--- config.mk ---
export PLATFORM = asap7
export DESIGN_NAME = store_byte_merge
export DESIGN_NICKNAME = d
export VERILOG_FILES = /design/src/rtl/store_byte_merge_pkg.sv /design/src/rtl/store_byte_merge_byte_lane_merge.sv /design/src/rtl/store_byte_merge.sv
export SDC_FILE = /design/constraint.sdc
export NUM_CORES = 1
export LEC_CHECK = 0
export ABC_CLOCK_PERIOD_IN_PS = 280
export BUFFER_PORTS_ARGS = -buffer_cell BUFx2_ASAP7_75t_R
export CAP_MARGIN = 0
export CELL_PAD_IN_SITES_DETAIL_PLACEMENT = 1
export CELL_PAD_IN_SITES_GLOBAL_PLACEMENT = 2
export CORE_MARGIN = 1
export CORE_UTILIZATION = 35
export CORNER = BC
export CTS_BUF_LIST = BUFx4_ASAP7_75t_R
export DETAILED_ROUTE_END_ITERATION = 16
export PLACE_DENSITY = 0.94
export SYNTH_ARGS = -nofsm -noshare
export SYNTH_HDL_FRONTEND = slang
export SYNTH_HIERARCHICAL = 1
export SYNTH_MINIMUM_KEEP_SIZE = 0
export SYNTH_SLANG_ARGS = --single-unit
export TNS_END_PERCENT = 1
--- constraint.sdc ---
# times in ps, capacitances in fF
create_clock -name clk -period 280 [get_ports clk]
set_input_delay 28 -clock clk [delete_from_list [all_inputs] [get_ports clk]]
set_output_delay 28 -clock clk [all_outputs]
set_load 2 [all_outputs]
--- src/rtl/store_byte_merge_pkg.sv ---
// store_byte_merge_pkg: store sizes, data width and state encodings for the store merge path
package store_byte_merge_pkg;
  localparam int DATA_W = 16;
  localparam logic SIZE_BYTE = 1'b0;
  localparam logic SIZE_HALF = 1'b1;
  typedef enum logic [2:0] {
    IDLE    = 3'd0,
    ERR     = 3'd1,
    RD      = 3'd2,
    RD_WAIT = 3'd3,
    WR      = 3'd4,
    DONE    = 3'd5
  } state_t;
endpackage

--- src/rtl/store_byte_merge_byte_lane_merge.sv ---
// byte_lane_merge: replaces one byte lane of a 16-bit word with a new byte
module byte_lane_merge
  import store_byte_merge_pkg::*;
(
  input  logic [DATA_W-1:0] old_word,
  input  logic [7:0]        new_byte,
  input  logic              lane,
  output logic [DATA_W-1:0] merged
);
  assign merged = lane ? {new_byte, old_word[7:0]} : {old_word[15:8], new_byte};
endmodule

--- src/rtl/store_byte_merge.sv ---
// store_byte_merge: byte/halfword stores into 16-bit word memory, read-modify-write for bytes
module store_byte_merge
  import store_byte_merge_pkg::*;
#(
  parameter int ADDR_W = 8
) (
  input  logic              clk,
  input  logic              rst_n,
  input  logic              st_valid,
  output logic              st_ready,
  input  logic [ADDR_W-1:0] st_addr,
  input  logic [DATA_W-1:0] st_data,
  input  logic              st_size,
  output logic              done,
  output logic              misaligned,
  output logic [ADDR_W-2:0] mem_addr,
  output logic              mem_re,
  input  logic [DATA_W-1:0] mem_rdata,
  input  logic              mem_rvalid,
  output logic              mem_we,
  output logic [DATA_W-1:0] mem_wdata,
  input  logic              mem_wack
);
  state_t state, state_nx;
  logic [ADDR_W-1:0] addr_q;
  logic [7:0] byte_q;
  logic [DATA_W-1:0] wdata_q, merged;
  logic hs;
  assign hs = st_valid && st_ready;
  byte_lane_merge u_merge (
    .old_word(mem_rdata),
    .new_byte(byte_q),
    .lane(addr_q[0]),
    .merged(merged)
  );
  always_comb begin
    state_nx = state;
    case (state)
      IDLE:    state_nx = !hs ? IDLE : st_size == SIZE_HALF ? (st_addr[0] ? ERR : WR) : RD;
      RD:      state_nx = RD_WAIT;
      RD_WAIT: state_nx = mem_rvalid ? WR : RD_WAIT;
      WR:      state_nx = mem_wack ? DONE : WR;
      default: state_nx = IDLE;
    endcase
  end
  // halfword data is latched as the write word; byte stores overwrite it with the merge result
  always_ff @(posedge clk or negedge rst_n) begin
    if (!rst_n) begin
      state   <= IDLE;
      addr_q  <= '0;
      byte_q  <= '0;
      wdata_q <= '0;
    end else begin
      state <= state_nx;
      if (hs) begin
        addr_q  <= st_addr;
        byte_q  <= st_data[7:0];
        wdata_q <= st_data;
      end else if (state == RD_WAIT && mem_rvalid) begin
        wdata_q <= merged;
      end
    end
  end
  assign st_ready   = state == IDLE;
  assign misaligned = state == ERR;
  assign mem_re     = state == RD;
  assign mem_we     = state == WR;
  assign done       = state == DONE;
  assign mem_addr   = addr_q[ADDR_W-1:1];
  assign mem_wdata  = wdata_q;
endmodule

--- asap7_excerpts/config.mk ---
# Excerpt of asap7/config.mk
# The design's config.mk overrides what is set with ?=.
export DONT_USE_CELLS          = *x1p*_ASAP7* *xp*_ASAP7*
export DONT_USE_CELLS          += SDF* ICG*
export IO_PLACER_H             ?= M4
export IO_PLACER_V             ?= M5
export MIN_ROUTING_LAYER       ?= M2
export MIN_CLK_ROUTING_LAYER   ?= M4
export MAX_ROUTING_LAYER       ?= M7
--- asap7_excerpts/tech.lef ---
# Excerpt of asap7/lef/asap7_tech_1x_201209.lef
LAYER M2
  TYPE ROUTING ;
  DIRECTION HORIZONTAL ;
  WIDTH 0.018 ;
  PITCH 0.045 0.036 ;
END M2
LAYER M3
  TYPE ROUTING ;
  DIRECTION VERTICAL ;
  PITCH 0.036 ;
  WIDTH 0.018 ;
END M3
LAYER M4
  TYPE ROUTING ;
  DIRECTION HORIZONTAL ;
  PITCH 0.048 ;
  WIDTH 0.024 ;
END M4
LAYER M5
  TYPE ROUTING ;
  DIRECTION VERTICAL ;
  PITCH 0.048 ;
  WIDTH 0.024 ;
END M5
LAYER M6
  TYPE ROUTING ;
  DIRECTION HORIZONTAL ;
  PITCH 0.064 ;
  WIDTH 0.032 ;
END M6
LAYER M7
  TYPE ROUTING ;
  DIRECTION VERTICAL ;
  PITCH 0.064 ;
  WIDTH 0.032 ;
  TYPE ROUTING ;
  DIRECTION VERTICAL ;
END M7
# Excerpt of asap7/lef/asap7sc7p5t_28_R_1x_220121a.lef
SITE asap7sc7p5t
  CLASS CORE ;
  SIZE 0.054 BY 0.270 ;
END asap7sc7p5t
--- asap7_excerpts/setRC.tcl ---
# Excerpt of asap7/setRC.tcl
# kohm/um and fF/um, for estimates until the routed wires are extracted.
set_layer_rc -layer M2 -resistance 4.62311E-02 -capacitance 1.84542E-01
set_layer_rc -layer M3 -resistance 3.63251E-02 -capacitance 1.53955E-01
set_layer_rc -layer M4 -resistance 2.03083E-02 -capacitance 1.89434E-01
set_layer_rc -layer M5 -resistance 1.93005E-02 -capacitance 1.71593E-01
set_layer_rc -layer M6 -resistance 1.18619E-02 -capacitance 1.76146E-01
set_layer_rc -layer M7 -resistance 1.25311E-02 -capacitance 1.47030E-01
set_wire_rc -signal -resistance 3.23151E-02 -capacitance 1.73323E-01
set_wire_rc -clock -resistance 5.13971E-02 -capacitance 1.44549E-01
--- asap7_excerpts/cells.lib ---
/* An excerpt, not the whole library; the values are those that the flow read. Cells: for some kinds
   of gate, the type with the most total area after synthesis of the first run. It also covers part
   of the worst setup path after layout of the first run. Delay tables are given for some arcs of
   that path, cut to the rows and columns near its slews and loads. Units and nominal conditions,
   the same in each file, are given once. Everything else is left out. */
/* asap7/lib/NLDM/asap7sc7p5t_AO_RVT_FF_nldm_211120.lib.gz */
library (asap7sc7p5t_AO_RVT_FF_nldm_211120) {
  delay_model : table_lookup;
  capacitive_load_unit (1,ff);
  leakage_power_unit : "1pW";
  time_unit : "1ps";
  voltage_unit : "1V";
  input_threshold_pct_fall : 50;
  input_threshold_pct_rise : 50;
  nom_temperature : 0;
  nom_voltage : 0.77;
  output_threshold_pct_fall : 50;
  output_threshold_pct_rise : 50;
  slew_lower_threshold_pct_fall : 10;
  slew_lower_threshold_pct_rise : 10;
  slew_upper_threshold_pct_fall : 90;
  slew_upper_threshold_pct_rise : 90;
  operating_conditions (PVT_0P77V_0C) {
    process : 1;
    temperature : 0;
    voltage : 0.77;
  }
  cell (AO21x1_ASAP7_75t_R) {
    area : 0.08748;
    leakage_power () {
      value : 82.0151;
    }
    pin (Y) {
      direction : output;
      function : "(A1 * A2) + (B)";
    }
    pin (A1) {
      direction : input;
      capacitance : 0.620008;
    }
    pin (A2) {
      direction : input;
      capacitance : 0.634173;
    }
    pin (B) {
      direction : input;
      capacitance : 0.634463;
    }
  }
}
/* asap7/lib/NLDM/asap7sc7p5t_INVBUF_RVT_FF_nldm_220122.lib.gz */
library (asap7sc7p5t_INVBUF_RVT_FF_nldm_211120) {
  lu_table_template (delay_template_7x7_x1) {
    variable_1 : input_net_transition;
    variable_2 : total_output_net_capacitance;
  }
  cell (BUFx2_ASAP7_75t_R) {
    area : 0.0729;
    pin (Y) {
      direction : output;
      function : "A";
      timing () {
        related_pin : "A";
        timing_sense : positive_unate;
        timing_type : combinational;
        cell_rise (delay_template_7x7_x1) {
          index_1 ("20, 40");
          index_2 ("1.44, 2.88");
          values ( \
            "17.1077, 19.4002", \
            "20.8177, 23.184" \
          );
        }
      }
    }
    pin (A) {
      direction : input;
      capacitance : 0.577042;
    }
  }
  cell (BUFx3_ASAP7_75t_R) {
    area : 0.08748;
    pin (Y) {
      direction : output;
      function : "A";
      timing () {
        related_pin : "A";
        timing_sense : positive_unate;
        timing_type : combinational;
        cell_rise (delay_template_7x7_x1) {
          index_1 ("40, 80");
          index_2 ("5.76, 11.52");
          values ( \
            "24.0605, 29.4169", \
            "28.8689, 34.2457" \
          );
        }
      }
    }
    pin (A) {
      direction : input;
      capacitance : 0.693513;
    }
  }
  cell (INVx1_ASAP7_75t_R) {
    area : 0.04374;
    leakage_power () {
      value : 32.6162;
    }
    pin (Y) {
      direction : output;
      function : "!A";
    }
    pin (A) {
      direction : input;
      capacitance : 0.683716;
    }
  }
}
/* asap7/lib/NLDM/asap7sc7p5t_SIMPLE_RVT_FF_nldm_211120.lib.gz */
library (asap7sc7p5t_SIMPLE_RVT_FF_nldm_250407) {
  lu_table_template (delay_template_7x7) {
    variable_1 : input_net_transition;
    variable_2 : total_output_net_capacitance;
  }
  cell (AND3x1_ASAP7_75t_R) {
    area : 0.08748;
    pin (Y) {
      direction : output;
      function : "(A * B * C)";
      timing () {
        related_pin : "B";
        timing_sense : positive_unate;
        timing_type : combinational;
        cell_rise (delay_template_7x7) {
          index_1 ("40, 80, 160");
          index_2 ("2.88, 5.76, 11.52");
          values ( \
            "29.5257, 37.6974, 53.023", \
            "33.5729, 41.7565, 57.2065", \
            "39.4779, 47.7063, 63.1082" \
          );
        }
      }
    }
    pin (A) {
      direction : input;
      capacitance : 0.653322;
    }
    pin (B) {
      direction : input;
      capacitance : 0.612447;
    }
    pin (C) {
      direction : input;
      capacitance : 0.645417;
    }
  }
}
/* asap7/lib/NLDM/asap7sc7p5t_SEQ_RVT_FF_nldm_220123.lib */
library (asap7sc7p5t_SEQ_RVT_FF_nldm_220123) {
  lu_table_template (delay_template_7x7) {
    variable_1 : input_net_transition;
    variable_2 : total_output_net_capacitance;
  }
  cell (DFFASRHQNx1_ASAP7_75t_R) {
    area : 0.37908;
    leakage_power () {
      value : 190.671;
    }
    pin (QN) {
      direction : output;
      function : "IQN";
      timing () {
        related_pin : "CLK";
        timing_sense : non_unate;
        timing_type : rising_edge;
        cell_rise (delay_template_7x7) {
          index_1 ("10, 20");
          index_2 ("2.88, 5.76, 11.52");
          values ( \
            "47.8334, 57.5094, 74.0094", \
            "50.5411, 60.2201, 76.7139" \
          );
        }
      }
    }
    pin (CLK) {
      direction : input;
      capacitance : 0.503152;
    }
    pin (D) {
      direction : input;
      capacitance : 0.623429;
    }
    pin (RESETN) {
      direction : input;
      capacitance : 0.802909;
    }
    pin (SETN) {
      direction : input;
      capacitance : 1.16446;
    }
    ff (IQN,IQNN) {
      clear : "!SETN";
      clocked_on : "CLK";
      next_state : "!D";
      preset : "!RESETN";
    }
  }
}
[Use of the excerpt's cells after synthesis of the first run]
Cells by type
  DFFASRHQNx1: number 35, area 13.268 um2
  INVx1: number 54, area 2.362 um2
  AO21x1: number 23, area 2.012 um2
  AND3x1: number 22, area 1.925 um2
  BUFx2: number 14, area 1.021 um2
  BUFx3: number 4, area 0.350 um2
  types not in the excerpt (15): number 73, area 8.004 um2
  total: number 225, area 28.941 um2

[Worst setup path after layout of the first run, arc by arc]
Extracted parasitics: loads include the wires, and delays are computed at the effective capacitance, not at the whole load.
Launch
  path type: reg-to-output
  launch clock arrival: 40.9 ps
Arcs
  DFFASRHQNx1: timing arc CLK->QN, edges rise->rise, input wire delay 0.0 ps, input transition 16.0 ps, fanout 14, load capacitance 8.93 fF, arc delay 67.7 ps
  AND3x1: timing arc B->Y, edges rise->rise, input wire delay 1.0 ps, input transition 64.5 ps, fanout 7, load capacitance 6.82 fF, arc delay 42.4 ps
  BUFx3: timing arc A->Y, edges rise->rise, input wire delay 1.1 ps, input transition 46.9 ps, fanout 13, load capacitance 11.18 fF, arc delay 28.8 ps
  BUFx2: timing arc A->Y, edges rise->rise, input wire delay 2.6 ps, input transition 28.7 ps, fanout 1, load capacitance 2.23 fF, arc delay 19.9 ps
At the end point
  arrival: 204.7 ps
  required time: 252.0 ps
  slack: 47.3 ps

==> results of run 1 <==
synth_stat cells:
cell         number
AND2x2           17
AND3x1           22
AND4x1            1
AO21x1           23
AO21x2           10
AO221x1           8
AOI21x1           8
BUFx2            14
BUFx3             4
BUFx6f            3
DFFASRHQNx1      35
INVx1            54
INVx4             1
NAND2x2           1
NOR2x1            1
OA211x2          10
OA21x2            1
OR2x2             1
OR3x1             1
OR5x1             9
TIEHIx1           1
layout make-up:
type | instances | area, µm²
clock buffer | 6 | 0.612
inverter | 55 | 2.45
fill | 588 | 42.9
tie | 35 | 1.53
timing repair buffer | 84 | 6.15
tap | 66 | 1.92
clock inverter | 2 | 0.146
multi-input combinational | 113 | 11.4
sequential | 35 | 13.3
per-stage QoR:
step                power (µW)  setup WS (ps)  std cells   util  cell area (µm²)
floorplan                  856           86.1        259      -             30.4
global placement           942           64.2        379  0.449             36.0
CTS                       1070           48.5        396  0.466             37.5
global route              1110           41.8        396  0.466             37.5
detailed placement         952           62.1        379  0.449             36.0
finish                    1070           47.3        396  0.466             37.5
sequential cells by signal (all words and copies together) (netlist names):
register   cells
mem_wdata     16
state          3
byte_q         8
addr_q         8
report_power, final:
group / internal [µW] / switching, µW
Combinational: 281 / 295
Sequential: 320 / 50.0
Clock: 54.9 / 65.4
kinds of logic (layout without fill, tap and decap cells):
| kind of cell | count (synthesis) | after routing |
|---|---|---|
| and+or+nand+nor | 53 | 53 |
| other | 1 | 35 |
| buffers and inverters | 76 | 147 |
| DFF | 35 | 35 |
| AOI/OAI and AO/OA | 60 | 60 |
layer usage:
layer  global-route usage  routed length, µm  vias to the layer above
M5                 0.0273                 33                        0
M3                  0.133                326                      156
M7                      0                  0                        -
M1                      -                  -                      908
M6                      0                  0                        0
M4                 0.0289                 81                       40
M2                  0.160                265                     1295
path summary, 6_finish.rpt:
path	from	to	slack (ps)	cells past startpoint
worst max-delay path	state[1]$_DFF_PN0_	st_ready	47	3
worst min-delay path	mem_wack	state[0]$_DFF_PN0_	2	2
worst max register to register	addr_q[0]$_DFFE_PN0P_	mem_wdata[10]$_DFFE_PN0P_	58	7
worst min register to register	addr_q[5]$_DFFE_PN0P_	addr_q[5]$_DFFE_PN0P_	48	2
max in group asynchronous	rst_n	mem_wdata[3]$_DFFE_PN0P_	252	1
min in group asynchronous	rst_n	addr_q[6]$_DFFE_PN0P_	5	1
what timing repair did:
item | in CTS | in global routing
endpoints found under the setup margin | 0 | 0
endpoints found under the hold margin | 9 | 0
hold buffers | 9 | 0
==> results.py, run 1 <==
metrics = {
    "outcome": {
        "status": "finished clean",
    },
    "placement": {
        "place.gp.congestion": 0.562,
        "dpl.hpwl_um": 539,
        "io_buffers": 73,
    },
    "drt": {
        "drc": 0,
        "ant_nets": 0,
        "wl_um": 706,
        "dr_total_vias": 2399,
        "drtIter0Drc": 67,
        "routedWlPerCell_um": 1.78,
        "vias_per_cell": 6.06,
        "first_pass_iters": 5,
    },
    "synthesis": {
        "synthSimpleGateAreaFrac": 0.172,
        "synth.ff_latch_count": 35,
        "synth_xor_area_frac": 0,
        "syn_inst": 225,
        "yosysWarningCount": 33,
        "synth_comb_area_leader": "compound AO/OA/AOI/OAI gates",
        "seq_area_frac_synth": 0.458,
        "synth_largest_area_cell": "DFFASRHQNx1",
        "netlist_area_um2": 28.9,
        "synthTopCellsByArea": "DFFASRHQNx1 (46%), INVx1 (8.2%), AO21x1 (7.0%)",
        "synth_compound_gate_area_share": 0.221,
        "syn_avg_cell_area_um2": 0.129,
        "synth.distinct_cells": 21,
        "synth_fa_ha_area_frac": 0,
        "synth_top_area_share": 0.458,
    },
    "floorplan": {
        "io_pins": 74,
        "placementRows": 33,
        "die_area_um2": 123,
        "die_w_um": 11.1,
        "die-height_um": 11.1,
        "start_util": 0.360,
        "coreArea_um2": 80.4,
    },
    "sta": {
        "period_needed_ps": 233,
        "skew_ps": 2.37,
        "rsz0062_at_grt": "no",
        "timing.setup.tns_ps": 0,
        "tightest_slew_ps": 115,
        "fin_crit_sh": 0.831,
        "timing.hold.ws_ps": 2.41,
        "slew_viol_final": 0,
        "slew_headroom": 0.640,
        "max_freq_ghz": 4.30,
        "setup_violations": 0,
        "finalHoldViolations": 0,
    },
    "clock_network": {
        "clk_pin_slew_ps": 16,
        "clockRootBuffer": "BUFx4",
        "clk_latency_ps": 42,
        "cts.sinks": 35,
        "cts_buffer_depth": 2,
        "cts_buffers": 5,
        "cts-resized-gates": 0,
        "tritoncts": "built",
        "cts_setup_buffers": 0,
        "htree_num_levels": 2,
    },
    "grt": {
        "grt_max_degree": 36,
        "grt_pass1_wl_um": 1110,
        "grt_overflow": 0,
        "grt_pass1_vias": 2311,
        "grt_use_total": 0.0709,
    },
    "critical_path": {
        "worstPathRequired_ps": 252,
        "cp_max_fo": 14,
        "worst_ep_arrival_time_ps": 205,
        "max_stage_delay_ps": 68,
        "worstSetupEndpointType": "output pin",
        "worstPathCellList": "AND3x1 > BUFx3 > BUFx2",
        "slowest_stage": "DFFASRHQNx1",
        "crit_path_start_kind": "register",
        "crit_buf_inv": 2,
        "worst_path_dominant_cell_family": "flip-flops",
        "crit_type": "register to output pin",
    },
    "final_layout": {
        "drive_above_1_share": 0.403,
        "mostFrequentLayoutCell": "BUFx2",
        "area_growth_syn_to_layout_pct": 29.4,
        "nets": 375,
        "diodes": 0,
        "layout_common_cells": "BUFx2 (82), INVx1 (54), DFFASRHQNx1 (35), TIEHIx1 (35), AO21x1 (23)",
    },
    "pwr": {
        "peakVddDrop_mv": 4.33,
        "p_leak_uw": 0.0169,
        "powerDensity_nw_per_um2": 28500,
    },
    "flow_run": {
        "drv_cap": 0,
    },
    "hold_path": {
        "hold_path_class": "input port to register",
    },
}
(Power assumes the default switching activity.)
==> run 2, diff against run 1 <==
--- a/config.mk
+++ b/config.mk
@@ -5,17 +5,17 @@
 export SDC_FILE = /design/constraint.sdc
 export NUM_CORES = 1
 export LEC_CHECK = 0
-export ABC_CLOCK_PERIOD_IN_PS = 280
+export ABC_CLOCK_PERIOD_IN_PS = 230
 export BUFFER_PORTS_ARGS = -buffer_cell BUFx2_ASAP7_75t_R
 export CAP_MARGIN = 0
 export CELL_PAD_IN_SITES_DETAIL_PLACEMENT = 1
 export CELL_PAD_IN_SITES_GLOBAL_PLACEMENT = 2
 export CORE_MARGIN = 1
-export CORE_UTILIZATION = 35
+export CORE_UTILIZATION = 33
 export CORNER = BC
 export CTS_BUF_LIST = BUFx4_ASAP7_75t_R
 export DETAILED_ROUTE_END_ITERATION = 16
-export PLACE_DENSITY = 0.94
+export PLACE_DENSITY = 0.9
 export SYNTH_ARGS = -nofsm -noshare
 export SYNTH_HDL_FRONTEND = slang
 export SYNTH_HIERARCHICAL = 1
==> constraint.sdc (replaced) <==
# times in ps, capacitances in fF
create_clock -name clk -period 230 [get_ports clk]
set_input_delay 23 -clock clk [delete_from_list [all_inputs] [get_ports clk]]
set_output_delay 23 -clock clk [all_outputs]
set_load 2 [all_outputs]
==> run 2 against run 1 <==
Compared with the run above:
- sequential power rose by 19%
- non-clock buffer count rose by 6
- largest power group unchanged
- critical path type is now register to register
- highest routed layer unchanged
- count of clock-buffer cells in the layout rose by 1
- clock power rose by 24%
- final cell count rose by 2.0%
- first-iteration DRC count fell by 10%
- power rose by 23%
==> results.py, run 2 (synthesis gave the netlist of run 1 again) <==
metrics = {
    "drt": {
        "first_pass_iters": 3,
        "wl_um": 728,
        "vias_per_cell": 5.96,
        "routedWlPerCell_um": 1.80,
        "drtIter0Drc": 60,
        "dr_total_vias": 2409,
        "ant_nets": 0,
        "drc": 0,
    },
    "grt": {
        "grt_overflow": 0,
        "grt_pass1_wl_um": 1150,
        "grt_use_total": 0.0708,
        "grt_max_degree": 36,
        "grt_pass1_vias": 2469,
    },
    "critical_path": {
        "max_stage_delay_ps": 40,
        "crit_path_start_kind": "register",
        "worstPathCellList": "INVx1 > BUFx3 > AND2x2 > AO21x1 > INVx1 > OR5x1 > OA211x2 > AOI21x1",
        "path_common_cell": "INVx1",
        "worstSetupEndpointType": "register",
        "worst_ep_arrival_time_ps": 238,
        "cp_max_fo": 11,
        "crit_type": "register to register",
        "slowest_stage": "DFFASRHQNx1",
        "worstPathRequired_ps": 257,
    },
    "clock_network": {
        "htree_num_levels": 2,
        "cts-resized-gates": 0,
        "clockRootBuffer": "BUFx4",
        "cts_buffers": 5,
        "cts.sinks": 35,
        "cts_buffer_depth": 2,
        "clk_latency_ps": 41,
        "clk_pin_slew_ps": 16,
        "cts_setup_buffers": 0,
        "postCtsHoldBufs": 11,
        "tritoncts": "built",
    },
    "final_layout": {
        "largest_reg_flops": 16,
        "mostFrequentLayoutCell": "BUFx2",
        "area_growth_syn_to_layout_pct": 31.3,
        "drive_above_1_share": 0.414,
        "fillCellCount": 628,
        "nets": 381,
        "layout_common_cells": "BUFx2 (85), INVx1 (54), DFFASRHQNx1 (35), TIEHIx1 (35), AO21x1 (23)",
        "diodes": 0,
    },
    "sta": {
        "finalHoldViolations": 0,
        "skew_ps": 2.15,
        "max_freq_ghz": 4.73,
        "rsz0062_at_grt": "no",
        "slew_headroom": 0.644,
        "timing.setup.tns_ps": 0,
        "tightest_slew_ps": 114,
        "period_needed_ps": 212,
        "setup_violations": 0,
        "fin_crit_sh": 0.920,
        "slew_viol_final": 0,
        "timing.final.ws_setup_ps": 18.4,
    },
    "placement": {
        "dpl.hpwl_um": 542,
        "io_buffers": 73,
        "place_ws_ps": 21.1,
        "place.gp.congestion": 0.546,
    },
    "floorplan": {
        "die_area_um2": 129,
        "die-height_um": 11.4,
        "io_pins": 74,
        "coreArea_um2": 85.3,
        "start_util": 0.339,
        "die_w_um": 11.4,
        "placementRows": 34,
    },
    "pwr": {
        "p_leak_uw": 0.0173,
        "powerDensity_nw_per_um2": 34600,
        "peakVddDrop_mv": 5.97,
        "p_total_uw": 1320,
    },
    "outcome": {
        "status": "finished clean",
    },
    "hold_path": {
        "hold_path_class": "input port to async pin",
    },
    "flow_run": {
        "drv_cap": 0,
    },
}
run 2: cell count changes in the layout (fill, tap and decap cells not counted):
cell   change
BUFx2      +3
BUFx3      +3
BUFx4      +1
INVx2      +1
INVx3      -2
run 2: layout make-up:
cell class | count | area [µm²] | area share
timing repair buffer | 90 | 6.63 | 0.175
tap | 68 | 1.98 | 0.0522
tie | 35 | 1.53 | 0.0403
clock buffer | 7 | 0.714 | 0.0188
multi-input combinational | 113 | 11.4 | 0.299
sequential | 35 | 13.3 | 0.349
inverter | 55 | 2.45 | 0.0644
clock inverter | 1 | 0.0583 | 0.00153
run 2: final timing paths:
kind / depth (start not counted) / start / to / slack [ps]
worst min register to register: 2 / addr_q[7]$_DFFE_PN0P_ / addr_q[7]$_DFFE_PN0P_ / 48
min in group clk: 3 / st_addr[7] / addr_q[7]$_DFFE_PN0P_ / 2
worst max register to register: 8 / addr_q[0]$_DFFE_PN0P_ / mem_wdata[13]$_DFFE_PN0P_ / 18
worst max-delay path: 8 / addr_q[0]$_DFFE_PN0P_ / mem_wdata[13]$_DFFE_PN0P_ / 18
max in group asynchronous: 1 / rst_n / mem_wdata[9]$_DFFE_PN0P_ / 205
worst min-delay path: 1 / rst_n / addr_q[7]$_DFFE_PN0P_ / 0.2
run 2: worst max-delay path, delay by kind of cell (launching register included):
family          cells  cell delay [ps]
buf+inv             3               63
flops               1               40
compound gates      3               48
simple gates        2               47
run 2: metrics by stage:
| step | hold WS, ps | cells | instance area, µm² | utilization |
|---|---|---|---|---|
| 2_1_floorplan | 6.10 | 259 | 30.4 | - |
| 3_3_place_gp | 36.6 | 384 | 36.4 | 0.426 |
| 3_5_place_dp | 36.7 | 384 | 36.4 | 0.426 |
| 4_1_cts | 0.0302 | 403 | 37.9 | 0.445 |
| 5_1_grt | 0.669 | 404 | 38.0 | 0.446 |
| 6_report | 0.232 | 404 | 38.0 | 0.446 |
run 2: routing by layer:
metal	GRT usage	routed length, µm
M5	0.0166	25
M4	0.0402	86
M7	0	0
M3	0.141	340
M6	0	0
M2	0.149	275
run 2: power by group:
| part | leakage [µW] | internal, µW | total [µW] | switching (µW) |
|---|---|---|---|---|
| Sequential | 0.00406 | 390 | 439 | 48.7 |
| Combinational | 0.0127 | 356 | 728 | 372 |
| Clock | 0.000565 | 73.9 | 149 | 75.4 |
| Total | 0.0173 | 819 | 1320 | 496 |
